`src/rtl/matmul_seq_ctrl.sv`:
```
// matmul_seq_ctrl: sequences clear, skewed operand feed, drain and result write-out for an output-stationary PE array
module matmul_seq_ctrl #(
  parameter int DATA_WIDTH = 32,
  parameter int BUS_WIDTH  = 64,
  parameter int MAX_DIM    = BUS_WIDTH / DATA_WIDTH,
  parameter int DIM_W      = $clog2(MAX_DIM) + 1,
  parameter int IDX_W      = (MAX_DIM > 1) ? $clog2(MAX_DIM) : 1
) (
  input  logic                     clk_i,
  input  logic                     rst_ni,
  input  logic                     start_i,
  input  logic [DIM_W-1:0]         n_dim_i,
  input  logic [DIM_W-1:0]         k_dim_i,
  input  logic [DIM_W-1:0]         m_dim_i,
  output logic                     busy_o,
  output logic                     done_o,
  output logic                     err_o,
  output logic                     pe_clr_o,
  output logic                     pe_en_o,
  output logic [MAX_DIM-1:0]       a_vld_o,
  output logic [MAX_DIM*IDX_W-1:0] a_idx_o,
  output logic [MAX_DIM-1:0]       b_vld_o,
  output logic [MAX_DIM*IDX_W-1:0] b_idx_o,
  output logic                     res_vld_o,
  input  logic                     res_ready_i,
  output logic [IDX_W-1:0]         res_row_o,
  output logic [IDX_W-1:0]         res_col_o
);
  // t and the dimension sum N+K+M share one width wide enough for 3*MAX_DIM
  localparam int TW = $clog2(3 * MAX_DIM + 1);
  localparam logic [DIM_W-1:0] MAXD = DIM_W'(MAX_DIM);

  typedef enum logic [2:0] {IDLE, CLEAR, FEED, DRAIN, WRITE, DONE} state_t;

  state_t          state, state_nx;
  logic [TW-1:0]   n, k, m, t, t_last;
  logic [IDX_W-1:0] r, c;
  logic            err, dims_bad, last_col, last_row, hs, a_ok, b_ok;

  assign dims_bad = (n_dim_i == '0) || (n_dim_i > MAXD) ||
                    (k_dim_i == '0) || (k_dim_i > MAXD) ||
                    (m_dim_i == '0) || (m_dim_i > MAXD);
  assign t_last   = n + k + m - TW'(3);
  assign hs       = (state == WRITE) && res_ready_i;
  assign last_col = TW'(c) == m - TW'(1);
  assign last_row = TW'(r) == n - TW'(1);
  assign err_o    = err;

  // state, latched dimensions and the feed/write counters
  always_ff @(posedge clk_i) begin
    if (!rst_ni) begin
      state <= IDLE;
      n     <= '0;
      k     <= '0;
      m     <= '0;
      t     <= '0;
      r     <= '0;
      c     <= '0;
      err   <= 1'b0;
    end else begin
      state <= state_nx;
      if (state == IDLE && start_i) begin
        n   <= TW'(n_dim_i);
        k   <= TW'(k_dim_i);
        m   <= TW'(m_dim_i);
        err <= dims_bad;
      end
      t <= (state == FEED) ? t + 1'b1 : '0;
      if (state == DRAIN) begin
        r <= '0;
        c <= '0;
      end else if (hs) begin
        c <= last_col ? '0 : c + 1'b1;
        if (last_col) r <= r + 1'b1;
      end
    end
  end

  // next state and Moore output decode; row i / column j inject k-index t-i / t-j
  always_comb begin
    state_nx  = state;
    busy_o    = state != IDLE;
    done_o    = state == DONE;
    pe_clr_o  = state == CLEAR;
    pe_en_o   = (state == FEED) || (state == DRAIN);
    res_vld_o = state == WRITE;
    res_row_o = (state == WRITE) ? r : '0;
    res_col_o = (state == WRITE) ? c : '0;
    a_vld_o   = '0;
    a_idx_o   = '0;
    b_vld_o   = '0;
    b_idx_o   = '0;
    a_ok      = 1'b0;
    b_ok      = 1'b0;
    case (state)
      IDLE:    if (start_i) state_nx = dims_bad ? DONE : CLEAR;
      CLEAR:   state_nx = FEED;
      FEED:    if (t == t_last) state_nx = DRAIN;
      DRAIN:   state_nx = WRITE;
      WRITE:   if (hs && last_col && last_row) state_nx = DONE;
      DONE:    state_nx = IDLE;
      default: state_nx = IDLE;
    endcase
    for (int i = 0; i < MAX_DIM; i++) begin
      a_ok = (state == FEED) && (TW'(i) < n) && (t >= TW'(i)) && (t - TW'(i) < k);
      b_ok = (state == FEED) && (TW'(i) < m) && (t >= TW'(i)) && (t - TW'(i) < k);
      a_vld_o[i] = a_ok;
      b_vld_o[i] = b_ok;
      a_idx_o[i*IDX_W +: IDX_W] = a_ok ? IDX_W'(t - TW'(i)) : '0;
      b_idx_o[i*IDX_W +: IDX_W] = b_ok ? IDX_W'(t - TW'(i)) : '0;
    end
  end
endmodule

```
`config.mk`:
```
export PLATFORM = ihp-sg13g2
export DESIGN_NAME = matmul_seq_ctrl
export DESIGN_NICKNAME = d
export VERILOG_FILES = /design/src/rtl/matmul_seq_ctrl.sv
export SDC_FILE = /design/constraint.sdc
export NUM_CORES = 1
export LEC_CHECK = 0
export BUFFER_PORTS_ARGS = -buffer_cell sg13g2_buf_2
export CORE_UTILIZATION = 50
export CTS_CLUSTER_DIAMETER = 200
export DETAILED_ROUTE_END_ITERATION = 8
export GPL_ROUTABILITY_DRIVEN = 0
export PLACE_DENSITY_LB_ADDON = 0.12
export SYNTH_ARGS = -nofsm -noshare
export SYNTH_HDL_FRONTEND = slang
export SYNTH_SLANG_ARGS = --single-unit
```
`constraint.sdc`:
```
create_clock -name clk_i -period 1.11 [get_ports clk_i]
set_input_delay 0.0555 -clock clk_i [delete_from_list [all_inputs] [get_ports clk_i]]
set_output_delay 0.0555 -clock clk_i [all_outputs]
set_load 0.02 [all_outputs]
```
-- Word-level counts from Yosys, hierarchy flattened
Cells that the tools add are included.
- register bits after elaboration: 15
- output and inout port bits: 16
- logic and storage cells: 80
- add/subtract/negate cells: 9
- $lt $le $gt $ge: 10
- equality and inequality tests: 11
- mux-type cells: 12
- bitwise logic cells: 1
- reduce and logical (&&, ||, !) cells: 29
- operators by type and width (cell ; count):
    $pmux W3 S5 ; 1
    $logic_and A1 B1 Y1 ; 14
    $mux W3 ; 4
    $lt A1 B2 Y1 const A ; 4
    $mux W1 ; 7
    $eq A1 B3 Y1 ; 2
    $eq A3 B2 Y1 const B ; 2
    $eq A3 B3 Y1 const B ; 2
    $gt A2 B2 Y1 const B ; 3
    $logic_not A2 Y1 ; 3
    $logic_or A1 B1 Y1 ; 6
    $lt A3 B2 Y1 ; 2
    $sub A2 B1 Y3 const B ; 2
    $ne A2 B2 Y1 const B ; 2
    $reduce_and A2 Y1 ; 2
    $add A2 B2 Y3 ; 1
    $add A3 B1 Y3 const B ; 1
    $add A3 B2 Y3 ; 1
    $eq A3 B1 Y1 const B ; 1
    $eq A3 B3 Y1 ; 1
    $ge A3 B1 Y1 const B ; 1
    $logic_not A3 Y1 ; 1
    $reduce_and A3 Y1 ; 1
    $reduce_bool A3 Y1 ; 1
    6 further kinds ; 7

-- Depth between registers and ports, before layout
Gate-level depths: netlist of the first run.
- word-level depth: 9
- gate-level depth with buffers: 7
- gate-level depth less buffers: 6

-- Least setup slack after synthesis of the first run
No wires, ideal clock.
- kind: reg-to-reg
- from: register k[0]
- to: register state[0]
- library setup time: 0.127 ns
- arrival: 0.885 ns
- data required time: 0.983 ns
- path slack: 0.098 ns
- stages on the path, launching flop included: 8
- path buffers: 1
- period minus slack after synthesis: 1.012 ns
- path through: dfrbpq_1 > buf_8 > or2_1 > mux2_1 > xnor2_1 > xnor2_1 > or4_1 > o21ai_1
- longest elaborated chain between the ends: 6
- RTL lines (what ; RTL line ; source):
    start, declared ; 36 ; logic [TW-1:0] n, k, m, t, t_last;
    start signal, assigned ; 64 ; k <= TW'(k_dim_i);
    $add A2 B2 Y3 ; 43 ; assign t_last = n + k + m - TW'(3);
    $add A3 B2 Y3 ; 43 ;
    $sub A3 B2 Y3 ; 43 ;
    $eq A3 B3 Y1 ; 98 ; FEED: if (t == t_last) state_nx = DRAIN;
    $ne A2 B2 Y1 (no source line) ; -- ;
    $reduce_and A3 Y1 (no source line) ; -- ;
    end signal, assigned ; 61 ; state <= state_nx;
    end, declared ; 35 ; state_t state, state_nx;
Every way passes these cells.
A chain may end at the register's enable or synchronous reset.

-- Final worst setup path of the first run
- from: register state[1]
- to: output a_idx_o[0]
- longest elaborated chain between the ends: 4
- RTL lines (what ; RTL line ; source):
    $eq A3 B2 Y1 ; 105 ; a_ok = (state == FEED) && (TW'(i) < n) && (t >= TW'(i)) && (t - TW'(i) < k);
    $logic_and A1 B1 Y1 (2 in series) ; 105 ;
    $mux W1 ; 109 ; a_idx_o[i*IDX_W +: IDX_W] = a_ok ? IDX_W'(t - TW'(i)) : '0;
    end, declared ; 21 ; output logic [MAX_DIM*IDX_W-1:0] a_idx_o,
Every way passes these cells.

==> results of run 1 <==
report_power, final:
group	internal (mW)	switching (mW)
registers	0.858	0.0581
logic	0.299	0.349
clock network	0.0917	0.121
worst register-to-register path: stages, from the launching register on:
cell and delay (ps):
dfrbpq_2 210, or2_1 130, mux2_1 120, xnor2_1 100, xnor2_1 100, or4_1 160, o21ai_1 90
registers in the layout, summed over array words and instances (netlist names):
register  count
n             2
c             1
t             3
state         3
r             1
m             2
k             2
err_o         1
logic make-up after synthesis:
logic type      after synthesis
other cells                   1
flops                        15
compound gates               18
buf+inv                      16
simple gates                 62
mux                           7
xor+xnor                     16
routing by layer:
layer / wire length [um] / vias to the layer above
Metal1: - / 543
Metal2: 2170 / 463
Metal3: 1600 / 21
Metal4: 146 / 0
Metal5: 0 / -
Yosys cell counts:
cell      count  area share, %
nor2_1       18            6.6
dfrbpq_1     15             37
and2_1       10            4.6
nand2_1      10            3.7
xnor2_1       9            6.6
inv_1         7            1.9
mux2_1        7            6.4
o21ai_1       7            3.2
xor2_1        7            5.1
a21oi_1       6            2.8
nor3_1        6            2.8
nand3_1       4            1.8
a21o_1        3            1.9
buf_4         3            2.2
a22oi_1       2            1.1
buf_1         2           0.73
buf_2         2           0.92
nand2_2       2            1.1
nand2b_1      2           0.92
nand3b_1      2            1.3
nor2b_1       2           0.92
and3_1        1           0.64
buf_8         1            1.2
inv_2         1           0.37
nand4_1       1           0.55
nor3_2        1           0.83
nor4_2        1            1.1
or2_1         1           0.46
or4_1         1           0.73
tiehi         1           0.37
placed cells by master (no fill, tap or decap), types with 2 or more instances in the layout:
cell type  netlist  final
nand3_1          4      4
buf_2            2     33
a21o_1           3      3
nand2_1         10      8
nor2_1          18     18
and2_1          10      9
xnor2_1          9      9
buf_1            2     14
nand2_2          2      4
nor3_2           1      5
inv_2            1      3
nor3_1           6      2
tiehi            1     15
a21oi_1          6      6
nor2b_1          2      2
o21ai_1          7      7
dfrbpq_1        15      6
nand2b_1         2      2
xor2_1           7      7
inv_1            7      6
dfrbpq_2         0      9
nand3b_1         2      2
mux2_1           7      7
a22oi_1          2      2
area by class of cell:
| type | count | area (um2) | share of cell area, % |
|---|---|---|---|
| multi-input cells | 103 | 1130 | 46.2 |
| clock buffers | 5 | 45.4 | 1.86 |
| repair buffers | 42 | 356 | 14.6 |
| tie cells | 15 | 109 | 4.45 |
| flip-flops and latches | 15 | 751 | 30.7 |
| clock inverters | 1 | 5.44 | 0.223 |
| inverters | 8 | 49.0 | 2.00 |
worst paths after layout:
kind                  from          to  slack, ps  cells after the start
setup / recovery  state[1]  a_idx_o[0]         30                      6
hold reg to reg      err_o       err_o        320                      2
hold / removal      rst_ni        m[0]         70                      2
setup reg to reg      k[0]    state[0]         80                      6
repair_timing:
| action | 4_1_cts | 5_1_grt |
|---|---|---|
| setup endpoints to repair | 5 | 11 |
| setup buffers | 5 | 3 |
| hold buffers | 0 | 0 |
| pin swaps | 2 | 4 |
| resized for setup | 8 | 11 |
==> flow_summary.json, run 1 <==
{
  "stdcell_count": 189,
  "status": "finished clean",
  "synth-compound-area-share_pct": 8.99,
  "drt-total-wl_um": 3910,
  "io_pins": 26,
  "die_area_um2": 9580,
  "finalSetupTns_ps": 0,
  "top_usage_layer": "Metal2",
  "maxSlewViolCount": 0,
  "globalRoutemetal3Util_pct": 8.74,
  "dp_hpwl_um": 3090,
  "design_area_um2": 2440,
  "fanout_violations": 0,
  "cts_buffers": 5,
  "dp_cells": 175,
  "antenna_found_initial": 0,
  "synth_seq_cells": 15,
  "cts_sinks": 15,
  "synthMuxAreaShare_pct": 6.42,
  "cp-end-kind": "output pin",
  "rows": 16,
  "die_w_um": 97.9,
  "wl_per_cell_um": 20.7,
  "cts_root_buf": "buf_2",
  "tap_cells": 0,
  "placed_area_um2": 2270,
  "powerDensity_nw_per_um2": 727,
  "synth_comb_area_leader": "simple AND/OR/NAND/NOR gates",
  "antenna_cells": 0,
  "finalCriticalPeriod_ps": 1080,
  "min_path_type": "in2reg",
  "critPathBufInv": 3,
  "maxCapViolCount": 0,
  "worstSetupStartpointType": "register",
  "postSynthCellCount": 135,
  "grt_max_degree": 8,
  "p_total_mw": 1.78,
  "p_leak_nw": 93.6,
  "grt_pass1_vias": 1068,
  "core_area_um2": 3770,
  "grt-ovfl-total": 0,
  "drc_errors": 0,
  "critPathRequiredTime_ps": 1050,
  "fin_ws_ps": 27.5,
  "first_iter_violations": 80,
  "slew_headroom_pct": 93.1,
  "pre_cts_slack_ps": 66.9,
  "hold_ws_ps": 70.9,
  "detail-route-antenna-nets": 0,
  "rsz0062_at_grt": "true",
  "final_util_pct": 64.8,
  "fin_nets": 200,
  "n_fill_cell": 205,
  "drive_gt1_share_pct": 29.6,
  "avgSynthCellArea_um2": 14.6,
  "tightest_slew_ps": 173,
  "vdd_drop_max_uv": 13600,
  "crit_path_cell_trace": "inv_2 > nor4_2 > nand3_1 > buf_2 > nor3_2 > buf_2",
  "setup_viol": 0,
  "cp_common_cell": "buf_2",
  "synth-simple-area-share_pct": 28.0,
  "crit_arrival_ps": 1030,
  "synthesis.area_um2": 1980,
  "report.final.hold_viol_count": 0,
  "clockBufferDepth": 2,
  "viasPerCell": 5.43,
  "cp_top_family": "simple AND/OR/NAND/NOR gates",
  "synth_xor_xnor_area_share_pct": 11.7,
  "clock_skew_ps": 6.75,
  "crit_slowest_cell": "dfrbpq_2",
  "clock_latency_ps": 180,
  "metal4_usage_pct": 0.314,
  "yosysSeqAreaShare_pct": 37.2,
  "drtPass1Iterations": 4,
  "fp.dieH_um": 97.9,
  "yosys_warnings": 1,
  "finalCritPeriodShare_pct": 97.5,
  "critPathMaxFanout": 4,
  "grt_pass1_wl_um": 6440,
  "vias": 1027,
  "critPathKind": "reg2out",
  "cts_tree": "done",
  "ys_types": 30,
  "io_buffer_count": 25,
  "path_clk_slew_ps": 50,
  "syn_to_final_growth_pct": 23.6,
  "htree_levels": 2,
  "critPathMaxStageDelay_ps": 200,
  "clock.fmax_mhz": 924,
  "grtUsagemetal2_pct": 17.4,
  "initial_core_util_pct": 52.4,
  "grt_usage_pct": 6.32
}
Note: power is estimated with default switching activity, not from simulation.
==> inputs of run 2 (changes only) <==
Settings changed: CELL_PAD_IN_SITES_DETAIL_PLACEMENT set to 1, CELL_PAD_IN_SITES_GLOBAL_PLACEMENT set to 1, CORE_UTILIZATION 50 to 30, CTS_CLUSTER_SIZE set to 7.
==> flow_summary.json, run 2 (synthesis results as in run 1) <==
{
  "status": "finished clean",
  "report.final.hold_viol_count": 0,
  "core_area_um2": 6400,
  "drive_gt1_share_pct": 28.5,
  "mostFrequentLayoutCells": "buf_2 (25), buf_1 (18), nor2_1 (16), tiehi (15)",
  "regToRegEndpoint": "state[0]",
  "seq_area_um2": 748,
  "cts_sinks": 15,
  "initial_core_util_pct": 30.9,
  "fin_nets": 204,
  "final_common_cell": "buf_2",
  "crit_slowest_cell": "dfrbpq_2",
  "antenna_cells": 0,
  "critPathKind": "reg2out",
  "powerDensity_nw_per_um2": 735,
  "crit_path_cell_trace": "inv_2 > o21ai_1 > nand3_1 > buf_4 > nor3_2 > buf_2",
  "hold_end": "k[1]",
  "cts_root_buf": "buf_4",
  "grt-ovfl-total": 0,
  "grt_pass1_vias": 1076,
  "io_buffer_count": 25,
  "critPathRequiredTime_ps": 1050,
  "fanout_violations": 0,
  "die_area_um2": 13500,
  "drt-total-wl_um": 4200,
  "grt_max_degree": 9,
  "tightest_slew_ps": 172,
  "setup_viol": 0,
  "path_clk_slew_ps": 40,
  "cp-end-kind": "output pin",
  "worstRegToRegCells": 6,
  "rsz0062_at_grt": "true",
  "stdcell_count": 193,
  "vias": 994,
  "worstHoldPathCells": 2,
  "placed_area_um2": 2280,
  "critPathBufInv": 3,
  "r2r_start": "k[0]",
  "min_path_type": "in2reg",
  "top_regs": "state: 3 flops, t: 3 flops",
  "min_from": "rst_ni",
  "slew_headroom_pct": 93.2,
  "tap_cells": 0,
  "clockBufferDepth": 2,
  "cts_tree": "done",
  "rrSetupSlack_ps": 80,
  "rows": 21,
  "cp_top_family": "buffers and inverters",
  "die_w_um": 116,
  "io_pins": 26,
  "syn_to_final_growth_pct": 28.3,
  "maxCapViolCount": 0,
  "p_leak_nw": 234,
  "worstSetupStartpointType": "register",
  "grt_usage_pct": 4.43,
  "maxSlewViolCount": 0,
  "antenna_found_initial": 0,
  "fp.dieH_um": 116,
  "drc_errors": 0,
  "design_area_um2": 2540,
  "finalCritPeriodShare_pct": 97.0,
  "detail-route-antenna-nets": 0,
  "crit_arrival_ps": 1020,
  "clock_skew_ps": 3.42,
  "grt_pass1_wl_um": 6670,
  "wl_per_cell_um": 21.7,
  "ctsHoldBuffers": 0,
  "vdd_drop_max_uv": 7250,
  "critPathMaxStageDelay_ps": 210,
  "clock.fmax_mhz": 929,
  "dp_cells": 176,
  "dp_hpwl_um": 3310,
  "cts_buffers": 5,
  "hold_ws_ps": 69.8,
  "critPathMaxFanout": 5,
  "viasPerCell": 5.15,
  "finalCriticalPeriod_ps": 1080,
  "first_iter_violations": 27,
  "multi_input_area_um2": 1120,
  "clock_latency_ps": 180,
  "n_fill_cell": 489,
  "htree_levels": 2,
  "drtPass1Iterations": 4
}
[run 2: cell types whose count changed in the layout (fill, tap and decap cells not counted), sizes merged]
cell	previous run	this run
buf	47	51
[run 2: power breakdown]
part           switching [mW]  total, mW  internal [mW]
Sequential             0.0557      0.915          0.859
Combinational           0.348      0.647          0.299
Clock                   0.134      0.302          0.168
Total                   0.538       1.86           1.33
[run 2: final cells by class]
cell class,count,area share (%)
repair buffers,46,16.5
clock inverters,1,0.215
tie cells,15,4.29
clock buffers,5,2.86
multi-input cells,103,44.3
inverters,8,2.29
flip-flops and latches,15,29.5
[run 2: routing by layer]
| metal | global-route usage [%] | wire length [um] | part of all wire (%) |
|---|---|---|---|
| Metal4 | 0 | 10 | 0.24 |
| Metal2 | 11.3 | 2370 | 56 |
| Metal5 | 0 | 0 | 0 |
| Metal3 | 6.97 | 1820 | 43 |
[run 2: timing repair]
item	in CTS	in global routing
pin swaps	2	5
resized for setup	9	13
setup endpoints to repair	5	8
setup buffers	6	6
[run 2: worst max path at each step]
stage	start	to	slack (ps)	depth (start not counted)
floorplan	k[0]	state[0]	100	7
global route	k[0]	a_idx_o[0]	-50	6
finish	k[0]	a_idx_o[0]	30	6
CTS	t[2]	b_vld_o[0]	2	5
detailed placement	state[1]	a_idx_o[0]	80	5
global placement	k[0]	state[0]	120	6
[run 2: worst register-to-register path, stage by stage, from the launching register on]
cell and delay (ps):
dfrbpq_2 200, or2_1 130, mux2_1 120, xnor2_1 110
xnor2_1 100, or4_1 160, o21ai_1 80
[run 2: through the flow]
step / power [mW] / utilization [%] / worst slack [ps] / TNS (ps)
after CTS: 1.86 / 37.8 / 1.51 / 0
after global routing: 1.98 / 39.6 / -45.6 / -143
after detailed placement: 1.52 / 35.6 / 84.2 / 0
after global placement: 1.51 / 35.6 / 121 / 0
final: 1.86 / 39.6 / 33.8 / 0
after floorplan: 1.38 / - / 97.9 / 0
==> inputs of run 3 (changes only) <==
Settings changed: BUFFER_PORTS_ARGS -buffer_cell sg13g2_buf_2 to -buffer_cell sg13g2_buf_4.
==> flow_summary.json, run 3 (synthesis results as in run 1) <==
{
  "status": "finished with violations",
  "violations": "negative setup slack",
  "drc_errors": 0,
  "wl_per_cell_um": 22.6,
  "io_buffer_count": 25,
  "clock.fmax_mhz": 874,
  "path_clk_slew_ps": 40,
  "intPower_mw": 1.36,
  "io_pins": 26,
  "maxCapViolCount": 0,
  "power_frac_seq_pct": 47.8,
  "grt_pass1_vias": 1083,
  "cts_tree": "done",
  "core_area_um2": 6400,
  "first_iter_violations": 68,
  "powerDensity_nw_per_um2": 722,
  "antenna_cells": 0,
  "critPathMaxFanout": 3,
  "tap_cells": 0,
  "p_total_mw": 1.91,
  "power_frac_comb_pct": 36.4,
  "critPathRequiredTime_ps": 1050,
  "detail-route-antenna-nets": 0,
  "setup_viol": 1,
  "report.final.hold_viol_count": 0,
  "dp_hpwl_um": 3330,
  "worstSetupStartpointType": "register",
  "grt_max_degree": 8,
  "placed_area_um2": 2410,
  "stdcell_count": 190,
  "finalCritPeriodShare_pct": 103,
  "clock_skew_ps": 2.92,
  "vias": 972,
  "drt-total-wl_um": 4300,
  "maxSlewViolCount": 0,
  "syn_to_final_growth_pct": 33.5,
  "design_area_um2": 2640,
  "grt-ovfl-total": 0,
  "fp.dieH_um": 116,
  "slew_headroom_pct": 92.3,
  "drive_gt1_share_pct": 29.5,
  "crit_arrival_ps": 1090,
  "fin_nets": 201,
  "clkPwrFrac_pct": 15.8,
  "cp-end-kind": "output pin",
  "rows": 21,
  "switching_share_pct": 28.7,
  "drtPass1Iterations": 4,
  "clock_latency_ps": 180,
  "cts_buffers": 5,
  "vdd_drop_max_uv": 4530,
  "fanout_violations": 0,
  "p_leak_nw": 233,
  "htree_levels": 2,
  "dp_cells": 175,
  "die_w_um": 116,
  "cts_root_buf": "buf_4",
  "final_common_cell": "buf_4",
  "grt_pass1_wl_um": 7020,
  "antenna_found_initial": 0,
  "cts_sinks": 15,
  "finalCriticalPeriod_ps": 1140,
  "die_area_um2": 13500,
  "viasPerCell": 5.12,
  "final_util_pct": 41.2,
  "min_path_type": "in2reg",
  "mostFrequentLayoutCells": "buf_4 (29), nor2_1 (15), tiehi (15), buf_1 (15)",
  "hold_ws_ps": 40.7,
  "pre_cts_slack_ps": 73.8,
  "rsz0062_at_grt": "true",
  "finalSetupTns_ps": -34.4,
  "fin_ws_ps": -34.4,
  "initial_core_util_pct": 30.9,
  "tightest_slew_ps": 193,
  "p_sw_uw": 547,
  "grt_usage_pct": 4.74,
  "clockBufferDepth": 2,
  "ctsHoldBuffers": 0,
  "top_regs": "state: 3 flops, t: 3 flops",
  "critPathKind": "reg2out",
  "n_fill_cell": 470
}
-- run 3: changes by cell type in the layout (fill, tap and decap cells not counted) --
cell / before / now
buf_2: 25 / 2
buf_4: 6 / 29
buf_1: 18 / 15
dfrbpq_1: 8 / 7
dfrbpq_2: 7 / 8
inv_1: 5 / 6
inv_2: 2 / 1
nand2_1: 9 / 8
nand2_2: 3 / 4
nor2_1: 16 / 15
nor2_2: 2 / 3
nor3_1: 3 / 4
nor3_2: 4 / 3
-- run 3: final timing paths --
check	start	end	slack, ps	cells after the start
max	state[2]	a_idx_o[0]	-30	5
min	rst_ni	m[1]	40	2
max reg2reg	state[0]	state[0]	80	6
min reg2reg	err_o	err_o	310	2
-- run 3: power groups by stage --
stage / registers [mW] / clock network, mW / logic, mW
finish: 0.913 / 0.301 / 0.694
global route: 0.921 / 0.338 / 0.766
CTS: 0.909 / 0.308 / 0.690
detailed placement: 0.930 / 0 / 0.634
global placement: 0.925 / 0 / 0.621
floorplan: 0.899 / 0 / 0.481
-- run 3: cell type report --
class	count	area (um2)	area share [%]
timing repair buffer	43	523	19.8
clock buffer	5	72.6	2.75
tie	15	109	4.12
clock inverter	1	5.44	0.206
sequential	15	749	28.4
inverter	8	56.2	2.13
multi-input combinational	103	1120	42.6
-- run 3: layer usage --
| layer | part of all wire (%) | routed length [um] | track usage (%) | vias to the layer above |
|---|---|---|---|---|
| Metal5 | 0 | 0 | 0 | - |
| Metal4 | 1.1 | 46 | 0 | 0 |
| Metal3 | 43 | 1830 | 7.15 | 10 |
| Metal2 | 56 | 2420 | 12.5 | 412 |
| Metal1 | - | - | - | 550 |
-- run 3: worst max-delay path, stage by stage (launching register included) --
cell and delay [ps]:
dfrbpq_2 190, nor4_2 210, nand3_1 180, buf_1 110
nor3_2 90, buf_4 120
-- run 3: what timing repair did --
item | 4_1_cts | 5_1_grt
setup endpoints to repair | 6 | 9
setup buffers | 7 | 2
resized for setup | 17 | 9
pin swaps | 5 | 3
